===== config.mk =====
export PLATFORM = ihp-sg13g2
export DESIGN_NAME = pic_priority_inta_sequencer
export DESIGN_NICKNAME = d
export VERILOG_FILES = /design/src/rtl/pic_priority_inta_sequencer.sv
export SDC_FILE = /design/constraint.sdc
export NUM_CORES = 1
export LEC_CHECK = 0
export BUFFER_PORTS_ARGS = -buffer_cell sg13g2_buf_2
export CORE_AREA = 22 22 127 208
export DETAILED_ROUTE_END_ITERATION = 8
export DIE_AREA = 0 0 149 230
export PLACE_DENSITY = 0.67
export SLEW_MARGIN = 20
export SYNTH_ARGS = -nofsm -noshare
export SYNTH_HDL_FRONTEND = slang
export SYNTH_SLANG_ARGS = --single-unit

===== constraint.sdc =====
create_clock -name clk -period 3.5 [get_ports clk]
set_input_delay 0.525 -clock clk [delete_from_list [all_inputs] [get_ports clk]]
set_output_delay 0.525 -clock clk [all_outputs]
set_load 0.01 [all_outputs]

===== src/rtl/pic_priority_inta_sequencer.sv =====
// 8259 PIC core: IRR/ISR, rotating priority, INT generation and 8086-mode two-pulse INTA vector sequence.
// Build macro AEOI_ROTATE_EN: when defined, auto-EOI with the rotate flag set rotates priority at the end of ACK2.
module pic_priority_inta_sequencer #(
  parameter int SYNC_STAGES = 2,
  parameter int NUM_IR      = 8
) (
  input  logic              clk,
  input  logic              rst_neg,
  input  logic [NUM_IR-1:0] ir,
  input  logic              inta_neg,
  input  logic [NUM_IR-1:0] imr,
  input  logic              level_trigger_flag_and_edge_level_neg,
  input  logic              aeoi_and_eoi_neg_flag,
  input  logic              automatic_rotation_mode_flag,
  input  logic [4:0]        last_five_bits_of_vector_address,
  input  logic              ocw2_output_flag,
  input  logic [2:0]        control_bits,
  input  logic [2:0]        ir_level,
  input  logic              ready_to_accept_interrupts_flag,
  output logic              int_out,
  output logic [7:0]        vector_out,
  output logic              vector_oe,
  output logic [NUM_IR-1:0] irr,
  output logic [NUM_IR-1:0] isr
);

  localparam logic [1:0] ST_IDLE  = 2'd0;
  localparam logic [1:0] ST_ACK1  = 2'd1;
  localparam logic [1:0] ST_WAIT2 = 2'd2;
  localparam logic [1:0] ST_ACK2  = 2'd3;

  // Returns {found, index} of the highest-ranked set bit; rank 0 sits just above lowest_prio.
  function automatic logic [3:0] f_top(input logic [NUM_IR-1:0] vec, input logic [2:0] lp);
    logic [3:0] res;
    logic [2:0] idx;
    res = 4'b0000;
    for (int k = NUM_IR - 1; k >= 0; k--) begin
      idx = lp + 3'd1 + k[2:0];
      res = vec[idx] ? {1'b1, idx} : res;
    end
    return res;
  endfunction

  function automatic logic [2:0] f_rank(input logic [2:0] idx, input logic [2:0] lp);
    return idx - lp - 3'd1;
  endfunction

  function automatic logic [NUM_IR-1:0] f_onehot(input logic [2:0] idx);
    return {{(NUM_IR-1){1'b0}}, 1'b1} << idx;
  endfunction

  logic [SYNC_STAGES-1:0][NUM_IR-1:0] r_ir_sync;
  logic [SYNC_STAGES-1:0]             r_inta_sync;
  logic [SYNC_STAGES-1:0]             r_ocw2_sync;
  logic [NUM_IR-1:0] r_ir_d;
  logic              r_inta_d, r_ocw2_d, r_ocw2_pend;
  logic [1:0]        r_state;
  logic [2:0]        r_idx, r_lowest_prio;
  logic              r_spur, r_int, r_oe;
  logic [7:0]        r_vec;
  logic [NUM_IR-1:0] r_irr, r_isr;

  logic [NUM_IR-1:0] w_ir_s, w_ir_rise, w_irr_nxt, w_isr_nxt, w_set_mask, w_clr_mask, w_ack_clr, w_top_mask;
  logic              w_inta_fall, w_inta_rise, w_ocw2_edge, w_pending, w_int_nxt;
  logic [3:0]        w_cand, w_isr_top;
  logic [1:0]        w_state_nxt;
  logic [2:0]        w_idx_nxt, w_lp_nxt;
  logic              w_spur_nxt, w_oe_nxt;
  logic [7:0]        w_vec_nxt;

`ifndef AEOI_ROTATE_EN
  logic w_unused_rot;
  assign w_unused_rot = automatic_rotation_mode_flag;
`endif

  assign w_ir_s      = r_ir_sync[SYNC_STAGES-1];
  assign w_ir_rise   = w_ir_s & ~r_ir_d;
  assign w_inta_fall = r_inta_d & ~r_inta_sync[SYNC_STAGES-1];
  assign w_inta_rise = ~r_inta_d & r_inta_sync[SYNC_STAGES-1];
  assign w_ocw2_edge = r_ocw2_sync[SYNC_STAGES-1] ^ r_ocw2_d;

  assign w_cand     = f_top(r_irr & ~imr, r_lowest_prio);
  assign w_isr_top  = f_top(r_isr, r_lowest_prio);
  assign w_top_mask = w_isr_top[3] ? f_onehot(w_isr_top[2:0]) : {NUM_IR{1'b0}};
  // Fully nested: a request only interrupts when it outranks everything in service.
  assign w_pending  = w_cand[3] && (!w_isr_top[3] ||
                      (f_rank(w_cand[2:0], r_lowest_prio) < f_rank(w_isr_top[2:0], r_lowest_prio)));

  // Synchronizers, delayed copies for edge detection and the OCW2 execute strobe
  always_ff @(posedge clk or negedge rst_neg) begin
    if (!rst_neg) begin
      r_ir_sync   <= {(SYNC_STAGES*NUM_IR){1'b0}};
      r_inta_sync <= {SYNC_STAGES{1'b1}};
      r_ocw2_sync <= {SYNC_STAGES{1'b0}};
      r_ir_d      <= {NUM_IR{1'b0}};
      r_inta_d    <= 1'b1;
      r_ocw2_d    <= 1'b0;
      r_ocw2_pend <= 1'b0;
    end else begin
      r_ir_sync   <= {r_ir_sync[SYNC_STAGES-2:0], ir};
      r_inta_sync <= {r_inta_sync[SYNC_STAGES-2:0], inta_neg};
      r_ocw2_sync <= {r_ocw2_sync[SYNC_STAGES-2:0], ocw2_output_flag};
      r_ir_d      <= w_ir_s;
      r_inta_d    <= r_inta_sync[SYNC_STAGES-1];
      r_ocw2_d    <= r_ocw2_sync[SYNC_STAGES-1];
      r_ocw2_pend <= w_ocw2_edge;
    end
  end

  // INTA sequencer, OCW2 command execution and next IRR/ISR/INT values
  always_comb begin
    w_state_nxt = r_state;
    w_idx_nxt   = r_idx;
    w_spur_nxt  = r_spur;
    w_vec_nxt   = r_vec;
    w_oe_nxt    = r_oe;
    w_lp_nxt    = r_lowest_prio;
    w_set_mask  = {NUM_IR{1'b0}};
    w_clr_mask  = {NUM_IR{1'b0}};
    w_ack_clr   = {NUM_IR{1'b0}};
    case (r_state)
      ST_IDLE: begin
        if (w_inta_fall) begin
          w_state_nxt = ST_ACK1;
          if (w_cand[3]) begin
            w_idx_nxt  = w_cand[2:0];
            w_spur_nxt = 1'b0;
            w_set_mask = f_onehot(w_cand[2:0]);
            w_ack_clr  = f_onehot(w_cand[2:0]);
          end else begin
            w_idx_nxt  = 3'd7;
            w_spur_nxt = 1'b1;
          end
        end else begin
          w_state_nxt = ST_IDLE;
        end
      end
      ST_ACK1: begin
        if (w_inta_rise) w_state_nxt = ST_WAIT2;
        else             w_state_nxt = ST_ACK1;
      end
      ST_WAIT2: begin
        if (w_inta_fall) begin
          w_state_nxt = ST_ACK2;
          w_vec_nxt   = {last_five_bits_of_vector_address, r_idx};
          w_oe_nxt    = 1'b1;
        end else begin
          w_state_nxt = ST_WAIT2;
        end
      end
      ST_ACK2: begin
        if (w_inta_rise) begin
          w_state_nxt = ST_IDLE;
          w_oe_nxt    = 1'b0;
          // A spurious acknowledge never set an ISR bit, so auto-EOI must not clear one.
          if (aeoi_and_eoi_neg_flag && !r_spur) w_clr_mask = f_onehot(r_idx);
          else                                  w_clr_mask = {NUM_IR{1'b0}};
`ifdef AEOI_ROTATE_EN
          if (aeoi_and_eoi_neg_flag && !r_spur && automatic_rotation_mode_flag) w_lp_nxt = r_idx;
          else                                                                  w_lp_nxt = r_lowest_prio;
`endif
        end else begin
          w_state_nxt = ST_ACK2;
        end
      end
      default: w_state_nxt = ST_IDLE;
    endcase

    if (r_ocw2_pend) begin
      case (control_bits)
        3'b001: w_clr_mask = w_clr_mask | w_top_mask;
        3'b011: w_clr_mask = w_clr_mask | f_onehot(ir_level);
        3'b101: begin
          w_clr_mask = w_clr_mask | w_top_mask;
          if (w_isr_top[3]) w_lp_nxt = w_isr_top[2:0];
          else              w_lp_nxt = w_lp_nxt;
        end
        3'b111: begin
          w_clr_mask = w_clr_mask | f_onehot(ir_level);
          w_lp_nxt   = ir_level;
        end
        3'b110:  w_lp_nxt = ir_level;
        default: w_clr_mask = w_clr_mask;
      endcase
    end else begin
      w_clr_mask = w_clr_mask;
    end

    // The acknowledge set is applied after the clear so it wins on a shared bit.
    w_isr_nxt = (r_isr & ~w_clr_mask) | w_set_mask;
    if (level_trigger_flag_and_edge_level_neg) w_irr_nxt = w_ir_s;
    else                                       w_irr_nxt = (r_irr | w_ir_rise) & w_ir_s & ~w_ack_clr;
    w_int_nxt = (r_state == ST_IDLE) && !w_inta_fall && w_pending;
  end

  // Architectural state; not-ready holds the core in its quiescent state
  always_ff @(posedge clk or negedge rst_neg) begin
    if (!rst_neg) begin
      r_state       <= ST_IDLE;
      r_idx         <= 3'd7;
      r_spur        <= 1'b0;
      r_lowest_prio <= 3'd7;
      r_irr         <= {NUM_IR{1'b0}};
      r_isr         <= {NUM_IR{1'b0}};
      r_int         <= 1'b0;
      r_vec         <= 8'h00;
      r_oe          <= 1'b0;
    end else if (!ready_to_accept_interrupts_flag) begin
      r_state       <= ST_IDLE;
      r_lowest_prio <= 3'd7;
      r_irr         <= {NUM_IR{1'b0}};
      r_isr         <= {NUM_IR{1'b0}};
      r_int         <= 1'b0;
      r_oe          <= 1'b0;
    end else begin
      r_state       <= w_state_nxt;
      r_idx         <= w_idx_nxt;
      r_spur        <= w_spur_nxt;
      r_lowest_prio <= w_lp_nxt;
      r_irr         <= w_irr_nxt;
      r_isr         <= w_isr_nxt;
      r_int         <= w_int_nxt;
      r_vec         <= w_vec_nxt;
      r_oe          <= w_oe_nxt;
    end
  end

  assign int_out    = r_int;
  assign vector_out = r_vec;
  assign vector_oe  = r_oe;
  assign irr        = r_irr;
  assign isr        = r_isr;

endmodule


===== ihp-sg13g2_excerpts/config.mk =====
# From ihp-sg13g2/config.mk (excerpt)
# A value set with ?= is a default, which the design's own settings replace.
export DONT_USE_CELLS += \
sg13g2_lgcp_1 \
sg13g2_sighold \
sg13g2_slgcp_1 \
sg13g2_dfrbp_2
export IO_PLACER_V ?= Metal2
export IO_PLACER_H ?= Metal3
export CORE_MARGIN ?= 17.5
export PLACE_DENSITY ?= 0.65
export MIN_ROUTING_LAYER    ?= Metal2
export MAX_ROUTING_LAYER    ?= Metal5

===== ihp-sg13g2_excerpts/tech.lef =====
# From ihp-sg13g2/lef/sg13g2_tech.lef (excerpt)
LAYER Metal2
  TYPE ROUTING ;
  DIRECTION VERTICAL ;
  PITCH 0.48 ;
  WIDTH 0.20 ;
END Metal2
LAYER Metal3
  TYPE ROUTING ;
  DIRECTION HORIZONTAL ;
  PITCH 0.42 ;
  WIDTH 0.20 ;
END Metal3
LAYER Metal4
  TYPE ROUTING ;
  DIRECTION VERTICAL ;
  PITCH 0.48 ;
  WIDTH 0.20 ;
END Metal4
LAYER Metal5
  TYPE ROUTING ;
  DIRECTION HORIZONTAL ;
  PITCH 0.42 ;
  WIDTH 0.20 ;
END Metal5
# From ihp-sg13g2/lef/sg13g2_stdcell.lef (excerpt)
SITE CoreSite
  CLASS CORE ;
  SIZE 0.48 BY 3.78 ;
END CoreSite

===== ihp-sg13g2_excerpts/setRC.tcl =====
# From ihp-sg13g2/setRC.tcl (excerpt)
# kohm/um and pF/um, for estimates until the routed wires are extracted.
set_layer_rc -layer Metal2 -resistance 2.53519E-03 -capacitance 1.69121E-04
set_layer_rc -layer Metal3 -resistance 1.54329E-03 -capacitance 1.82832E-04
set_layer_rc -layer Metal4 -resistance 6.31424E-04 -capacitance 1.66454E-04
set_layer_rc -layer Metal5 -resistance 6.84051E-04 -capacitance 8.57431E-05
set_wire_rc -signal -resistance 2.07259E-03 -capacitance 1.73072E-04
set_wire_rc -clock -resistance 2.48603E-03 -capacitance 1.44812E-04

===== ihp-sg13g2_excerpts/cells.lib =====
/* Parts of the Liberty data used for synthesis and timing (excerpt, values as in the source).
   Cells: for some kinds of gate, the type with the most instances after synthesis of run 1. Some
   cells of the worst setup path after layout of run 1 are included. Some of that path's arcs have
   their delay table, in full. Of an arc's conditions, only those that set its delay on the path are
   kept. The other tables are samples, cut to their first index points. Everything else is left out.
   */
/* ihp-sg13g2/lib/sg13g2_stdcell_typ_1p20V_25C.lib */
library (sg13g2_stdcell_typ_1p20V_25C) {
  delay_model : table_lookup;
  capacitive_load_unit (1,pf);
  leakage_power_unit : "1pW";
  time_unit : "1ns";
  voltage_unit : "1V";
  input_threshold_pct_fall : 50;
  input_threshold_pct_rise : 50;
  nom_temperature : 25;
  nom_voltage : 1.2;
  output_threshold_pct_fall : 50;
  output_threshold_pct_rise : 50;
  slew_lower_threshold_pct_fall : 20;
  slew_lower_threshold_pct_rise : 20;
  slew_upper_threshold_pct_fall : 80;
  slew_upper_threshold_pct_rise : 80;
  operating_conditions (sg13g2_stdcell_typ_1p20V_25C) {
    process : 1;
    temperature : 25;
    voltage : 1.2;
  }
  lu_table_template (TIMING_DELAY_7x7ds1) {
    variable_1 : input_net_transition;
    variable_2 : total_output_net_capacitance;
  }
  power_lut_template (passive_POWER_7x1ds1) {
    variable_1 : input_transition_time;
  }
  cell (sg13g2_a21oi_1) {
    area : 9.072;
    cell_leakage_power : 114.477;
    pin (Y) {
      direction : "output";
      function : "!((A1*A2)+B1)";
    }
    pin (A1) {
      direction : "input";
      capacitance : 0.00301392;
      rise_capacitance : 0.00298592;
      fall_capacitance : 0.00304192;
    }
    pin (A2) {
      direction : "input";
      capacitance : 0.00304949;
      rise_capacitance : 0.00309582;
      fall_capacitance : 0.00300316;
    }
    pin (B1) {
      direction : "input";
      capacitance : 0.00287829;
      rise_capacitance : 0.0029488;
      fall_capacitance : 0.00280779;
    }
  }
  cell (sg13g2_and2_1) {
    area : 9.072;
    pin (X) {
      direction : "output";
      function : "(A*B)";
      timing () {
        related_pin : "B";
        timing_sense : positive_unate;
        timing_type : combinational;
        cell_rise (TIMING_DELAY_7x7ds1) {
          index_1 ("0.0186, 0.0966, 0.174, 0.3294, 0.6408, 1.263, 2.5074");
          index_2 ("0.001, 0.0234, 0.039, 0.0648, 0.108, 0.18, 0.3");
          values ( \
            "0.0708644, 0.139707, 0.183297, 0.254913, 0.374553, 0.573992, 0.906072", \
            "0.101782, 0.171414, 0.21506, 0.286705, 0.406499, 0.60576, 0.938076", \
            "0.12286, 0.19369, 0.237393, 0.309169, 0.428788, 0.628273, 0.960245", \
            "0.153264, 0.226618, 0.270243, 0.341977, 0.461873, 0.661303, 0.993491", \
            "0.194895, 0.275986, 0.319144, 0.390797, 0.510158, 0.709518, 1.04161", \
            "0.249501, 0.343695, 0.388548, 0.460117, 0.57928, 0.778562, 1.11102", \
            "0.321032, 0.436225, 0.485923, 0.559083, 0.679413, 0.879465, 1.2122" \
          );
        }
      }
    }
    pin (A) {
      direction : "input";
      capacitance : 0.00254256;
      rise_capacitance : 0.00254437;
      fall_capacitance : 0.00254074;
    }
    pin (B) {
      direction : "input";
      capacitance : 0.00253612;
      rise_capacitance : 0.0025895;
      fall_capacitance : 0.00248274;
    }
  }
  cell (sg13g2_dfrbpq_1) {
    area : 48.9888;
    cell_leakage_power : 510.516;
    pin (Q) {
      direction : "output";
      function : "IQ";
    }
    pin (CLK) {
      direction : "input";
      capacitance : 0.00276968;
      rise_capacitance : 0.00296935;
      fall_capacitance : 0.00253673;
      internal_power () {
        rise_power (passive_POWER_7x1ds1) {
          index_1 ("0.0186, 0.0966");
          values ( \
            "0.0110468, 0.0106605" \
          );
        }
      }
    }
    pin (D) {
      direction : "input";
      capacitance : 0.00141962;
      rise_capacitance : 0.00140953;
      fall_capacitance : 0.00142972;
    }
    pin (RESET_B) {
      direction : "input";
      capacitance : 0.00508666;
      rise_capacitance : 0.00509659;
      fall_capacitance : 0.00507838;
    }
    ff (IQ,IQN) {
      clear : "RESET_B'";
      clocked_on : "CLK";
      next_state : "D";
    }
  }
  cell (sg13g2_mux2_1) {
    area : 18.144;
    cell_leakage_power : 246.339;
    pin (X) {
      direction : "output";
      function : "(!S*A0)+(S*A1)";
      timing () {
        related_pin : "S";
        timing_sense : negative_unate;
        timing_type : combinational;
        when : "(A0 * !A1)";
        cell_fall (TIMING_DELAY_7x7ds1) {
          index_1 ("0.0186, 0.0966, 0.174, 0.3294, 0.6408, 1.263, 2.5074");
          index_2 ("0.001, 0.0234, 0.039, 0.0648, 0.108, 0.18, 0.3");
          values ( \
            "0.138607, 0.204684, 0.240811, 0.299048, 0.395457, 0.555442, 0.821987", \
            "0.171992, 0.237997, 0.274246, 0.332492, 0.428918, 0.58914, 0.855724", \
            "0.193266, 0.259153, 0.295551, 0.353757, 0.450214, 0.610351, 0.876965", \
            "0.223782, 0.289763, 0.326061, 0.384371, 0.480781, 0.640974, 0.90745", \
            "0.268417, 0.334422, 0.370815, 0.429111, 0.525507, 0.685743, 0.952196", \
            "0.330238, 0.396961, 0.433315, 0.491585, 0.588106, 0.748273, 1.01484", \
            "0.412935, 0.481315, 0.517845, 0.576458, 0.672935, 0.833431, 1.0999" \
          );
        }
      }
    }
    pin (A0) {
      direction : "input";
      capacitance : 0.00278055;
      rise_capacitance : 0.00282301;
      fall_capacitance : 0.00273808;
    }
    pin (A1) {
      direction : "input";
      capacitance : 0.00288461;
      rise_capacitance : 0.0029269;
      fall_capacitance : 0.00284232;
    }
    pin (S) {
      direction : "input";
      capacitance : 0.00505031;
      rise_capacitance : 0.00509659;
      fall_capacitance : 0.00500403;
    }
  }
  cell (sg13g2_nor2_1) {
    area : 7.2576;
    cell_leakage_power : 82.9235;
    pin (Y) {
      direction : "output";
      function : "!(A+B)";
    }
    pin (A) {
      direction : "input";
      capacitance : 0.00304068;
      rise_capacitance : 0.00301218;
      fall_capacitance : 0.00306918;
    }
    pin (B) {
      direction : "input";
      capacitance : 0.00291906;
      rise_capacitance : 0.00299277;
      fall_capacitance : 0.00284534;
    }
  }
  cell (sg13g2_nor4_1) {
    area : 10.8864;
    pin (Y) {
      direction : "output";
      function : "!(A+B+C+D)";
      timing () {
        related_pin : "C";
        timing_sense : negative_unate;
        timing_type : combinational;
        cell_rise (TIMING_DELAY_7x7ds1) {
          index_1 ("0.0186, 0.0966, 0.174, 0.3294, 0.6408, 1.263, 2.5074");
          index_2 ("0.001, 0.0234, 0.039, 0.0648, 0.108, 0.18, 0.3");
          values ( \
            "0.0976314, 0.364548, 0.54786, 0.850522, 1.35733, 2.20188, 3.60953", \
            "0.121566, 0.390387, 0.574334, 0.877756, 1.38513, 2.22972, 3.63807", \
            "0.138547, 0.414868, 0.598958, 0.902999, 1.41077, 2.25563, 3.66303", \
            "0.163263, 0.464243, 0.65016, 0.954189, 1.46602, 2.3075, 3.71508", \
            "0.196513, 0.553397, 0.750414, 1.06015, 1.56927, 2.41505, 3.82401", \
            "0.248166, 0.692321, 0.918785, 1.25439, 1.78005, 2.62844, 4.03674", \
            "0.331906, 0.897811, 1.17703, 1.5711, 2.1554, 3.04668, 4.46944" \
          );
        }
      }
    }
    pin (A) {
      direction : "input";
      capacitance : 0.00298675;
      rise_capacitance : 0.0029524;
      fall_capacitance : 0.00302109;
    }
    pin (B) {
      direction : "input";
      capacitance : 0.003003;
      rise_capacitance : 0.00299387;
      fall_capacitance : 0.00301212;
    }
    pin (C) {
      direction : "input";
      capacitance : 0.00297233;
      rise_capacitance : 0.00298617;
      fall_capacitance : 0.00295848;
    }
    pin (D) {
      direction : "input";
      capacitance : 0.00283259;
      rise_capacitance : 0.00292446;
      fall_capacitance : 0.00274073;
    }
  }
  cell (sg13g2_o21ai_1) {
    area : 9.072;
    cell_leakage_power : 126.64;
    pin (Y) {
      direction : "output";
      function : "!((A1+A2)*B1)";
    }
    pin (A1) {
      direction : "input";
      capacitance : 0.00337155;
      rise_capacitance : 0.00346418;
      fall_capacitance : 0.00327892;
    }
    pin (A2) {
      direction : "input";
      capacitance : 0.0033406;
      rise_capacitance : 0.00352754;
      fall_capacitance : 0.00315366;
    }
    pin (B1) {
      direction : "input";
      capacitance : 0.00320963;
      rise_capacitance : 0.00329962;
      fall_capacitance : 0.00311964;
    }
  }
}

Word-level counts from Yosys, hierarchy flattened
Index checks and enable logic that the tools add are counted.
- add/sub/neg operators: 12
- multiply operators: 0
- div/mod/pow operators: 0
- order comparisons: 9
- equal/unequal tests: 14
- shifts and indexed selects: 4
- multiplexer cells: 77
- bitwise operators: 18
- reduce and logical (&&, ||, !) cells: 16
- operators with widths (kind ; count):
    $mux 8 ; 11
    $mux 4 ; 16
    $bmux 1 s3 ; 16
    $and 8x8->8 ; 5
    $lt 3x4->1 const B ; 8
    $not 8->8 ; 4
    $or 8x8->8 ; 4
    $shl 1x3->8 const A ; 4
    $mux 1 ; 23
    $pmux 8 s2 ; 1
    $add 3x3->3 const B ; 4
    $mux 3 ; 4
    $reduce_and 3->1 ; 4
    $eq 3x3->1 const B ; 3
    $ne 3x3->1 const B ; 3
    $pmux 2 s4 ; 1
    $add 3x1->3 const B ; 2
    $add 3x2->3 const B ; 2
    $mux 2 ; 3
    $pmux 3 s2 ; 1
    $reduce_or 2->1 ; 3
    $sub 3x1->3 const B ; 2
    $sub 3x3->3 ; 2
    $eq 2x2->1 const B ; 2
    15 further kinds ; 22
- flip-flop bits (word level): 66
- bits in latches: 0
- memory bits (writable): 0
- memory bits (read-only): 0
- input port bits: 35
- output and inout port bits: 26
- logic and storage cells: 167
- memories kept: 0

Longest topological paths before layout
Gate-level depths: netlist of run 1.
- word-level depth: 21
- depth in mapped cells: 15
- mapped depth without buffers: 11

Worst setup path after synthesis of run 1
No wires, ideal clock.
- kind: input -> register
- from: input port imr[7]
- to: register r_int, in the netlist int_out
- setup time: 0.120 ns
- arrival time: 2.008 ns
- data required time: 3.380 ns
- setup slack: 1.372 ns
- cell stages on the path: 12
- buffers on the path: 1
- cell sequence: nor2b_1 mux2_1 mux2_1 mux2_1 mux2_1 or4_1 a21o_1 buf_8 a22oi_1 a221oi_1 o21ai_1 and4_1
- longest elaborated chain between the ends: 19
- elaborated cells on any way between the ends: 33
- those cells by class: 2 x add/sub; 1 x order compare; 25 x mux; 2 x bitwise; 3 x reduce/logical
- RTL lines (element ; RTL line ; source):
    start, declared ; 11 ; input logic [NUM_IR-1:0] imr,
    $not 8->8 * ; 82 ; assign w_cand = f_top(r_irr & ~imr, r_lowest_prio);
    $and 8x8->8 * ; 82 ;
    $bmux 1 s3 ; 39 ; res = vec[idx] ? {1'b1, idx} : res;
    $mux 1 (implied by the code) ; 39 ;
    $mux 4 (7 in series) ; 39 ;
    $mux 4 * ; 39 ;
    $sub 3x3->3 ; 45 ; return idx - lp - 3'd1;
    $sub 3x1->3 ; 45 ;
    $lt 3x3->1 ; 87 ; (f_rank(w_cand[2:0], r_lowest_prio) < f_rank(w_isr_top[2:0], r_lowest_prio)));
    $logic_or 1x1->1 ; 86 ; assign w_pending = w_cand[3] && (!w_isr_top[3] ||
    $logic_and 1x1->1 * ; 86 ;
    $logic_and 1x1->1 * ; 193 ; w_int_nxt = (r_state == ST_IDLE) && !w_inta_fall && w_pending;
    $mux 1 * ; 208 ; end else if (!ready_to_accept_interrupts_flag) begin
    end signal, assigned ; 222 ; r_int <= w_int_nxt;
    end, declared ; 59 ; logic r_spur, r_int, r_oe;
Every way passes the cells marked *; elsewhere a longest branch is shown, timed or not. The select of a mux whose other input is x is not followed.
A chain may end at the register's enable or synchronous reset.

Worst setup path after layout of run 1
- from: register r_lowest_prio[0]
- to: register r_irr[1], in the netlist irr[1]
- longest elaborated chain between the ends: 20
- elaborated cells on any way between the ends: 40
- those cells by class: 8 x add/sub; 1 x shift; 29 x mux; 2 x bitwise
- RTL lines (element ; RTL line ; source):
    start, declared ; 58 ; logic [2:0] r_idx, r_lowest_prio;
    start signal, assigned ; 219 ; r_lowest_prio <= w_lp_nxt;
    $add 3x1->3 * ; 38 ; idx = lp + 3'd1 + k[2:0];
    $add 3x3->3 ; 38 ;
    $bmux 1 s3 ; 39 ;
    $mux 1 (implied by the code) ; 39 ;
    $mux 4 (7 in series) ; 39 ;
    $mux 4 * ; 39 ;
    $shl 1x3->8 ; 49 ; return {{(NUM_IR-1){1'b0}}, 1'b1} << idx;
    $mux 8 * ; 125 ; if (w_cand[3]) begin
    $mux 8 * ; 123 ; if (w_inta_fall) begin
    $mux 8 * ; 121 ; case (r_state)
    $not 8->8 * ; 192 ; else w_irr_nxt = (r_irr | w_ir_rise) & w_ir_s & ~w_ack_clr;
    $and 8x8->8 * ; 192 ;
    $mux 8 * ; 191 ; if (level_trigger_flag_and_edge_level_neg) w_irr_nxt = w_ir_s;
    $mux 8 * ; 208 ;
    end signal, assigned ; 203 ; r_irr <= {NUM_IR{1'b0}};
    end signal, assigned ; 211 ; r_irr <= {NUM_IR{1'b0}};
    end signal, assigned ; 220 ; r_irr <= w_irr_nxt;
    end, declared ; 61 ; logic [NUM_IR-1:0] r_irr, r_isr;
Marked as above.

The excerpt's cells in the synthesized netlist of run 1
- cells by type (cell ; count ; area (um^2)):
    dfrbpq_1 ; 66 ; 3233.3
    o21ai_1 ; 57 ; 517.1
    mux2_1 ; 56 ; 1016.1
    a21oi_1 ; 47 ; 426.4
    nor2_1 ; 41 ; 297.6
    and2_1 ; 13 ; 117.9
    nor4_1 ; 9 ; 98.0
    other types (30) ; 309 ; 3678.8
    all cells ; 598 ; 9385.1

Slew, load and delay along the final worst setup path of run 1
With extracted wires. A load is pins plus wire; the timer also models wire resistance, so a delay can differ from the table's value at that load.
- kind: register -> register
- launch clock arrival: 0.2883 ns
- arcs (cell ; pins ; transitions ; input wire delay (ns) ; input slew (ns) ; load (pF) ; cell delay (ns) ; arrival at the output (ns)):
    dfrbpq_1 ; CLK->Q ; rise->rise ; 0.0000 ; 0.0269 ; 0.0495 ; 0.2970 ; 0.5853
    buf_1 ; A->X ; rise->rise ; 0.0020 ; 0.2052 ; 0.0356 ; 0.2106 ; 0.7979
    buf_1 ; A->X ; rise->rise ; 0.0011 ; 0.1512 ; 0.0453 ; 0.2248 ; 1.0238
    buf_1 ; A->X ; rise->rise ; 0.0012 ; 0.1896 ; 0.0398 ; 0.2194 ; 1.2445
    mux2_1 ; S->X ; rise->fall ; 0.0006 ; 0.1677 ; 0.0132 ; 0.2273 ; 1.4723
    nor4_1 ; C->Y ; fall->rise ; 0.0001 ; 0.0652 ; 0.0040 ; 0.1482 ; 1.6206
    or4_1 ; B->X ; rise->rise ; 0.0000 ; 0.1379 ; 0.0184 ; 0.1768 ; 1.7974
    a22oi_1 ; B1->Y ; rise->fall ; 0.0006 ; 0.0862 ; 0.0051 ; 0.0803 ; 1.8784
    o21ai_1 ; A2->Y ; fall->rise ; 0.0000 ; 0.0708 ; 0.0152 ; 0.1808 ; 2.0593
    and2_1 ; B->X ; rise->rise ; 0.0003 ; 0.1823 ; 0.0224 ; 0.1920 ; 2.2516
    or2_1 ; A->X ; rise->rise ; 0.0003 ; 0.1021 ; 0.0168 ; 0.1419 ; 2.3937
    buf_1 ; A->X ; rise->rise ; 0.0004 ; 0.0770 ; 0.0282 ; 0.1539 ; 2.5480
    nand4_1 ; B->Y ; rise->fall ; 0.0002 ; 0.1210 ; 0.0159 ; 0.2276 ; 2.7758
    a21oi_1 ; A1->Y ; fall->rise ; 0.0003 ; 0.2405 ; 0.0040 ; 0.1164 ; 2.8924
    nor3_1 ; C->Y ; rise->fall ; 0.0000 ; 0.0750 ; 0.0030 ; 0.0467 ; 2.9392
- arrival time: 2.9392 ns
- data required time: 3.6684 ns
- setup slack: 0.7292 ns

==> results.md, run 1 <==
* Crit. Startpoint: r_lowest_prio[0]
* Sink Count at 66
* Setup total negative slack at 0 ns
* Post-layout min period at 2.77 ns
* WHS at 0.191 ns
* Leak pwr at 615 nW
* Metal3 Wirelength at 7060 microns
* DR iter-0 viols at 527
* Routed wire per std cell at 29.3 microns
* Worst R2R End: irr[1]
* Seq cells post-synth at 66
* Largest net degree at the start of global routing at 17
* CP Max Fanout at 8
* Tapcells at 0
* Metal2 Wirelength at 11,600 microns
* Worst skew pair latency at 0.29 ns
* Hold Violations, Final at 0
* Yosys warning count at 1
* Area leader, netlist: dfrbpq_1
* Critical path startpoint category: flop
* Worst-margin pin slew at 0.485 ns
* Post-CTS setup repair buffer count at 0
* Max_cap viols at 0
* Worst endpoint required time at 3.67 ns
* DRT antenna net count at 0
* CP Capture Type: flop
* Routed vias at 4,915
* CTS Buf Count at 17
* Routed wl Metal4 at 1780 microns
* Crit share post-route at 79.2%
* Number of port buffers at 59
* Drt first pass iters at 4
* Nets at 722
* Diode count at 0
* Vias/cell at 7.03
* Finish-stage setup viols at 0
* CTS tree: built
* WP data arrival at 2.94 ns
* Top layer reached by signal wires: Metal4
* Area delta synth->final at 11.5%
* Slew HR at 80.6%
* Syn nets at 633
* First-pass GRT wire length at 31,500 microns
* Row cnt at 49
* Yosys cell types at 37
* Core area at 19,400 sq um
* Vias in the first global route at 4,539
* Die X at 149 microns
* FF-to-FF setup slack at 0.73 ns
* Mapped Area at 9390 sq um
* Fillers at 1,108
* Routability cong. at 0.514
* Remaining global-route overflow at 0
* Synth top area share at 34.5%
* Initial antenna violation count at 0
* Maximum VDD drop at 3.23 mV
* CTS H-tree depth at 4
* Worst Setup EP: irr[1]
* Fmax at 0.361 GHz
* Average instance area after synthesis at 15.7 sq um
* Drt total wl at 20,500 microns
* Layout cell share with drive strength beyond 1 at 12.7%
* P per Cell Area at 242 nW/um^2
* Clk root buf: buf_8
* Hold Path Class: reg -> reg
* Pins over their fanout limit at 1
* Worst-path clk slew at 0.03 ns
* Die ar. at 34,300 sq um
* Worst Skew at 0.00980 ns
* Die height at 230 microns
* Critical path type: reg -> reg
* Initial core utilization at 48.4%
* Hold_buf cts at 0
* Reg2reg start: r_lowest_prio[0]
* R2r worst-path depth at 14
* Drt drc at 0
* CTS resizes at 0
* CTS Buffer Depth at 2
* IO Pins at 61
* Post-DP HPWL at 16,800 microns
* Outcome: finished, violations left
* GR Util All Layers at 8.29%
* Post-synthesis sequential area ratio at 34.5%
* Area contributors post-synth: dfrbpq_1 (34%), mux2_1 (11%), mux4_1 (6.1%)
* Failing checks: fanout limit
* Slew Viols, Final at 0
* RSZ-0062 raised after global routing: false
* Post-Syn Instances at 598
[worst min-delay path by stage]
| stage | startpoint | endpoint | slack, ns | cells after the start |
|---|---|---|---|---|
| after detailed placement | r_ir_sync[6] | w_ir_s[6] | 0.18 | 0 |
| final | r_inta_sync[0] | r_inta_sync[1] | 0.19 | 0 |
| after CTS | r_ocw2_sync[0] | r_ocw2_sync[1] | 0.19 | 0 |
| after global placement | r_ir_sync[4] | w_ir_s[4] | 0.18 | 0 |
| after global routing | r_ir_sync[6] | w_ir_s[6] | 0.19 | 0 |
| after floorplan | r_inta_sync[0] | r_inta_sync[1] | 0.18 | 0 |
[flip-flops by register name, summed over array words and instances, names as in the netlist]
signal,flops
isr,8
int_out,1
r_ocw2_sync,2
irr,8
r_inta_sync,2
r_lowest_prio,3
r_idx,3
w_ir_s,8
vector_out,8
r_ir_sync,8
r_state,2
r_ir_d,8
r_spur,1
r_ocw2_d,1
vector_oe,1
r_ocw2_pend,1
r_inta_d,1
[cells in the final DEF, fill, tap and decap left out, types with 6 or more instances in the layout]
master    netlist  routed
a21o_1          9       9
a21oi_1        47      47
a221oi_1        8       8
a22oi_1        22      22
and2_1         13      13
buf_1           8      56
buf_16          4      16
buf_2          19      60
dfrbpq_1       66      66
inv_1          29      43
mux2_1         56      56
mux4_1         15      15
nand2_1        35      35
nand2b_1       33      33
nand3_1        10      10
nand3b_1       10      10
nand4_1         6       6
nor2_1         41      41
nor2b_1        23      23
nor3_1         26      26
nor4_1          9       9
o21ai_1        57      57
[area by class of cell]
| type | instances | area (sq um) | area share (%) |
|---|---|---|---|
| clock inverters | 14 | 76.2 | 0.728 |
| flip-flops and latches | 66 | 3230 | 30.9 |
| inverters | 31 | 176 | 1.68 |
| multi-input cells | 455 | 5280 | 50.5 |
| repair buffers | 116 | 951 | 9.08 |
| clock buffers | 17 | 749 | 7.16 |
[where the power goes]
part           switching [mW]  internal, mW
Sequential             0.0322          1.09
Clock                   0.269         0.694
Combinational           0.245         0.202
[synthesized netlist by cell type]
| cell | count |
|---|---|
| or2_1 | 5 |
| nor2_1 | 41 |
| buf_4 | 8 |
| nand3b_1 | 10 |
| inv_1 | 29 |
| o21ai_1 | 57 |
| buf_16 | 4 |
| inv_2 | 1 |
| a221oi_1 | 8 |
| and4_1 | 2 |
| a21o_1 | 9 |
| nor3_1 | 26 |
| xor2_1 | 2 |
| and3_1 | 2 |
| and2_1 | 13 |
| inv_4 | 1 |
| or3_1 | 5 |
| nor4_2 | 1 |
| nor4_1 | 9 |
| buf_1 | 8 |
| nand2b_1 | 33 |
| nand3_1 | 10 |
| mux2_2 | 5 |
| nor2b_1 | 23 |
| dfrbpq_1 | 66 |
| nand4_1 | 6 |
| nand2_2 | 2 |
| a21oi_1 | 47 |
| a22oi_1 | 22 |
| nor2_2 | 2 |
| buf_2 | 19 |
| xnor2_1 | 5 |
| buf_8 | 7 |
| mux4_1 | 15 |
| nand2_1 | 35 |
| or4_1 | 4 |
| mux2_1 | 56 |
[kinds of logic after synthesis]
logic type             Yosys count  share of synthesized area [%]
XOR/XNOR                         7                           1.08
multiplexers                    76                           18.0
AND/OR/NAND/NOR                229                           22.2
flip-flops                      66                           34.5
AO/OA/AOI/OAI                  143                           15.1
buffers and inverters           77                           9.26
[critical path: stages, from the launching register on]
cell and delay [ns]:
dfrbpq_1 0.30, buf_1 0.21, buf_1 0.22, buf_1 0.22, mux2_1 0.23, nor4_1 0.15
or4_1 0.18, a22oi_1 0.08, o21ai_1 0.18, and2_1 0.19, or2_1 0.14, buf_1 0.15
nand4_1 0.23, a21oi_1 0.12, nor3_1 0.05
[stage by stage]
stage	power (mW)	worst slack, ns	area, sq um	utilization [%]	instances
floorplan	1.47	1.37	9390	-	598
detailed placement	1.57	0.752	9640	49.8	668
finish	2.53	0.729	10500	54.0	699
global placement	1.56	0.793	9640	49.8	668
global route	2.62	0.453	10500	54.0	699
CTS	2.54	0.729	10500	54.0	699
[per-layer routing]
layer | track usage, % | vias to the layer above
Metal4 | 0.437 | 0
Metal5 | 0 | -
Metal1 | - | 2397
Metal2 | 25.4 | 2257
Metal3 | 9.39 | 261
Power figures use the tool's default switching activity.
==> inputs of run 2 (changes only) <==
==> constraint.sdc (replaced) <==
create_clock -name clk -period 2.6 [get_ports clk]
set_input_delay 0.39 -clock clk [delete_from_list [all_inputs] [get_ports clk]]
set_output_delay 0.39 -clock clk [all_outputs]
set_load 0.01 [all_outputs]
==> run 2 against run 1 <==
The flow still finishes with violations (fanout limit). Sequential share of layout area fell by 0.39 points. Combinational power rose by 39%. Clock skew barely moved. Clock power rose by 35%. Worst setup slack got worse by 0.48 ns. Worst hold slack got worse by 0.010 ns. Cell count rose by 2.4%. Fmax rose by 18%. Cell area rose by 1.4%. Sequential power rose by 35%. Critical path depth did not move. Routed wire length rose by 2.2%. Critical path type unchanged. Highest routed layer is now Metal5.
==> results.md, run 2 (synthesized netlist as in run 1, its figures left out) <==
* Outcome: finished, violations left
* Failing checks: fanout limit
* R2r worst-path depth at 14
* DRT antenna net count at 0
* Vias in the first global route at 4,575
* Worst-path clk slew at 0.03 ns
* Vias/cell at 7.07
* Sink Count at 66
* Switching power at 0.748 mW
* Maximum VDD drop at 4.25 mV
* Post-layout min period at 2.35 ns
* Setup total negative slack at 0 ns
* CTS Buf Count at 17
* Initial antenna violation count at 0
* Hold_buf cts at 0
* Most frequent cells in the layout: buf_1 (67), buf_2 (65), dfrbpq_1 (65)
* DR iter-0 viols at 453
* Worst Skew at 0.00932 ns
* Hold Violations, Final at 0
* Multi-input logic area at 5280 sq um
* FF-to-FF setup slack at 0.25 ns
* Die ar. at 34,300 sq um
* Pwr Total at 3.43 mW
* Slew HR at 84.2%
* Max_cap viols at 0
* Gate power share at 18.1%
* P per Cell Area at 323 nW/um^2
* Int Power at 2.68 mW
* Drt total wl at 20,900 microns
* Drt first pass iters at 5
* Flip-flop and latch area at 3240 sq um
* Slew Viols, Final at 0
* Largest net degree at the start of global routing at 17
* Remaining global-route overflow at 0
* Diode count at 0
* Row cnt at 49
* Leak pwr at 607 nW
* Pins over their fanout limit at 1
* Area delta synth->final at 13.0%
* Hold Path End: r_ir_sync[0]
* Initial core utilization at 48.4%
* HP Start: ir[0]
* Critical path type: reg -> reg
* Routed wire per std cell at 29.2 microns
* Drt drc at 0
* IO Pins at 61
* Power share of the clock group at 37.9%
* CTS Buffer Depth at 2
* WP data arrival at 2.51 ns
* Routed vias at 5,060
* Clk root buf: buf_8
* Crit-path leading delay family: simple AND/OR/NAND/NOR gates
* Reg2reg start: r_lowest_prio[2]
* WP buf/inv at 3
* Critical path startpoint category: flop
* Critical path cell sequence: buf_1, buf_1, buf_1, mux4_1, nand3b_1, o21ai_1, a221oi_1, o21ai_1, nor2_2, and4_1, nand3b_1, o21ai_1, o21ai_1, and4_1
* Crit share post-route at 90.4%
* Fmax at 0.425 GHz
* RSZ-0062 raised after global routing: false
* Reg power frac at 44.0%
* Nets at 739
* Number of port buffers at 59
* Die X at 149 microns
* Placed Area at 9770 sq um
* Hold Path Class: in -> reg
* CP Capture Type: flop
* Sw frac at 21.8%
* Tapcells at 0
* Worst R2R End: int_out
* CTS H-tree depth at 4
* CP Max Fanout at 8
* Fillers at 1,114
* Core area at 19,400 sq um
* Layout cell share with drive strength beyond 1 at 13.4%
* Finish-stage setup viols at 0
* Cell repeated most along the worst path: o21ai_1
* Crit path largest cell delay at 0.24 ns
* Worst Hold Depth at 1
* Design area at 10,600 sq um
* First-pass GRT wire length at 32,300 microns
* GR Util All Layers at 8.54%
* Worst skew pair latency at 0.29 ns
* Worst endpoint required time at 2.76 ns
* Most common cell after layout, fill and taps aside: buf_1
* Worst-margin pin slew at 0.397 ns
* CTS tree: built
* Die height at 230 microns
* Routability cong. at 0.521
* Post-DP HPWL at 17,100 microns
* Slowest cell on the critical path: dfrbpq_1
-- run 2: worst max path at each step --
| stage | slack [ns] | from | depth (start not counted) | end |
|---|---|---|---|---|
| after detailed placement | 0.13 | r_lowest_prio[0] | 11 | isr[6] |
| after floorplan | 0.61 | imr[7] | 12 | int_out |
| final | 0.25 | r_lowest_prio[2] | 14 | int_out |
| after CTS | 0.10 | r_lowest_prio[0] | 11 | isr[6] |
| after global placement | 0.16 | r_lowest_prio[0] | 11 | isr[6] |
| after global routing | 0.02 | r_lowest_prio[2] | 14 | int_out |
-- run 2: stage by stage --
step           hold slack [ns]  std cells  util [%]  setup slack (ns)
6_report                 0.181        716      54.7             0.250
5_1_grt                  0.144        716      54.7            0.0216
3_5_place_dp             0.184        683      50.4             0.129
2_1_floorplan            0.184        598         -             0.607
4_1_cts                  0.164        714      54.6             0.101
3_3_place_gp             0.184        683      50.4             0.165
-- run 2: final cells by class --
| cell class | count | area share, % |
|---|---|---|
| flip-flops and latches | 66 | 30.5 |
| clock inverters | 14 | 0.718 |
| clock buffers | 17 | 7.06 |
| multi-input cells | 455 | 49.8 |
| inverters | 31 | 1.66 |
| repair buffers | 133 | 10.3 |
-- run 2: worst reg2reg max path, stage by stage (launching register included) --
cell      delay, ns
dfrbpq_1       0.24
buf_1          0.22
buf_1          0.21
buf_1          0.13
mux4_1         0.15
nand3b_1       0.06
o21ai_1        0.06
a221oi_1       0.18
o21ai_1        0.19
nor2_2         0.18
and4_1         0.17
nand3b_1       0.08
o21ai_1        0.08
o21ai_1        0.11
and4_1         0.18
-- run 2: power groups by stage --
stage / logic [mW] / registers (mW) / clock network, mW
floorplan: 0.477 / 1.51 / 0
global placement: 0.596 / 1.52 / 0
detailed placement: 0.609 / 1.52 / 0
CTS: 0.612 / 1.51 / 1.32
global route: 0.677 / 1.52 / 1.36
finish: 0.621 / 1.51 / 1.30
-- run 2: what timing repair did --
| action | in CTS | in global routing |
|---|---|---|
| hold endpoints to repair | 0 | 0 |
| setup endpoints to repair | 0 | 5 |
| resized for setup | 0 | 2 |
| setup buffers | 0 | 2 |
-- run 2: per-layer routing --
layer   GRT usage (%)  wire length (microns)
Metal3           9.60                   7040
Metal2           25.8                  11500
Metal5              0                     15
Metal4          0.970                   2370
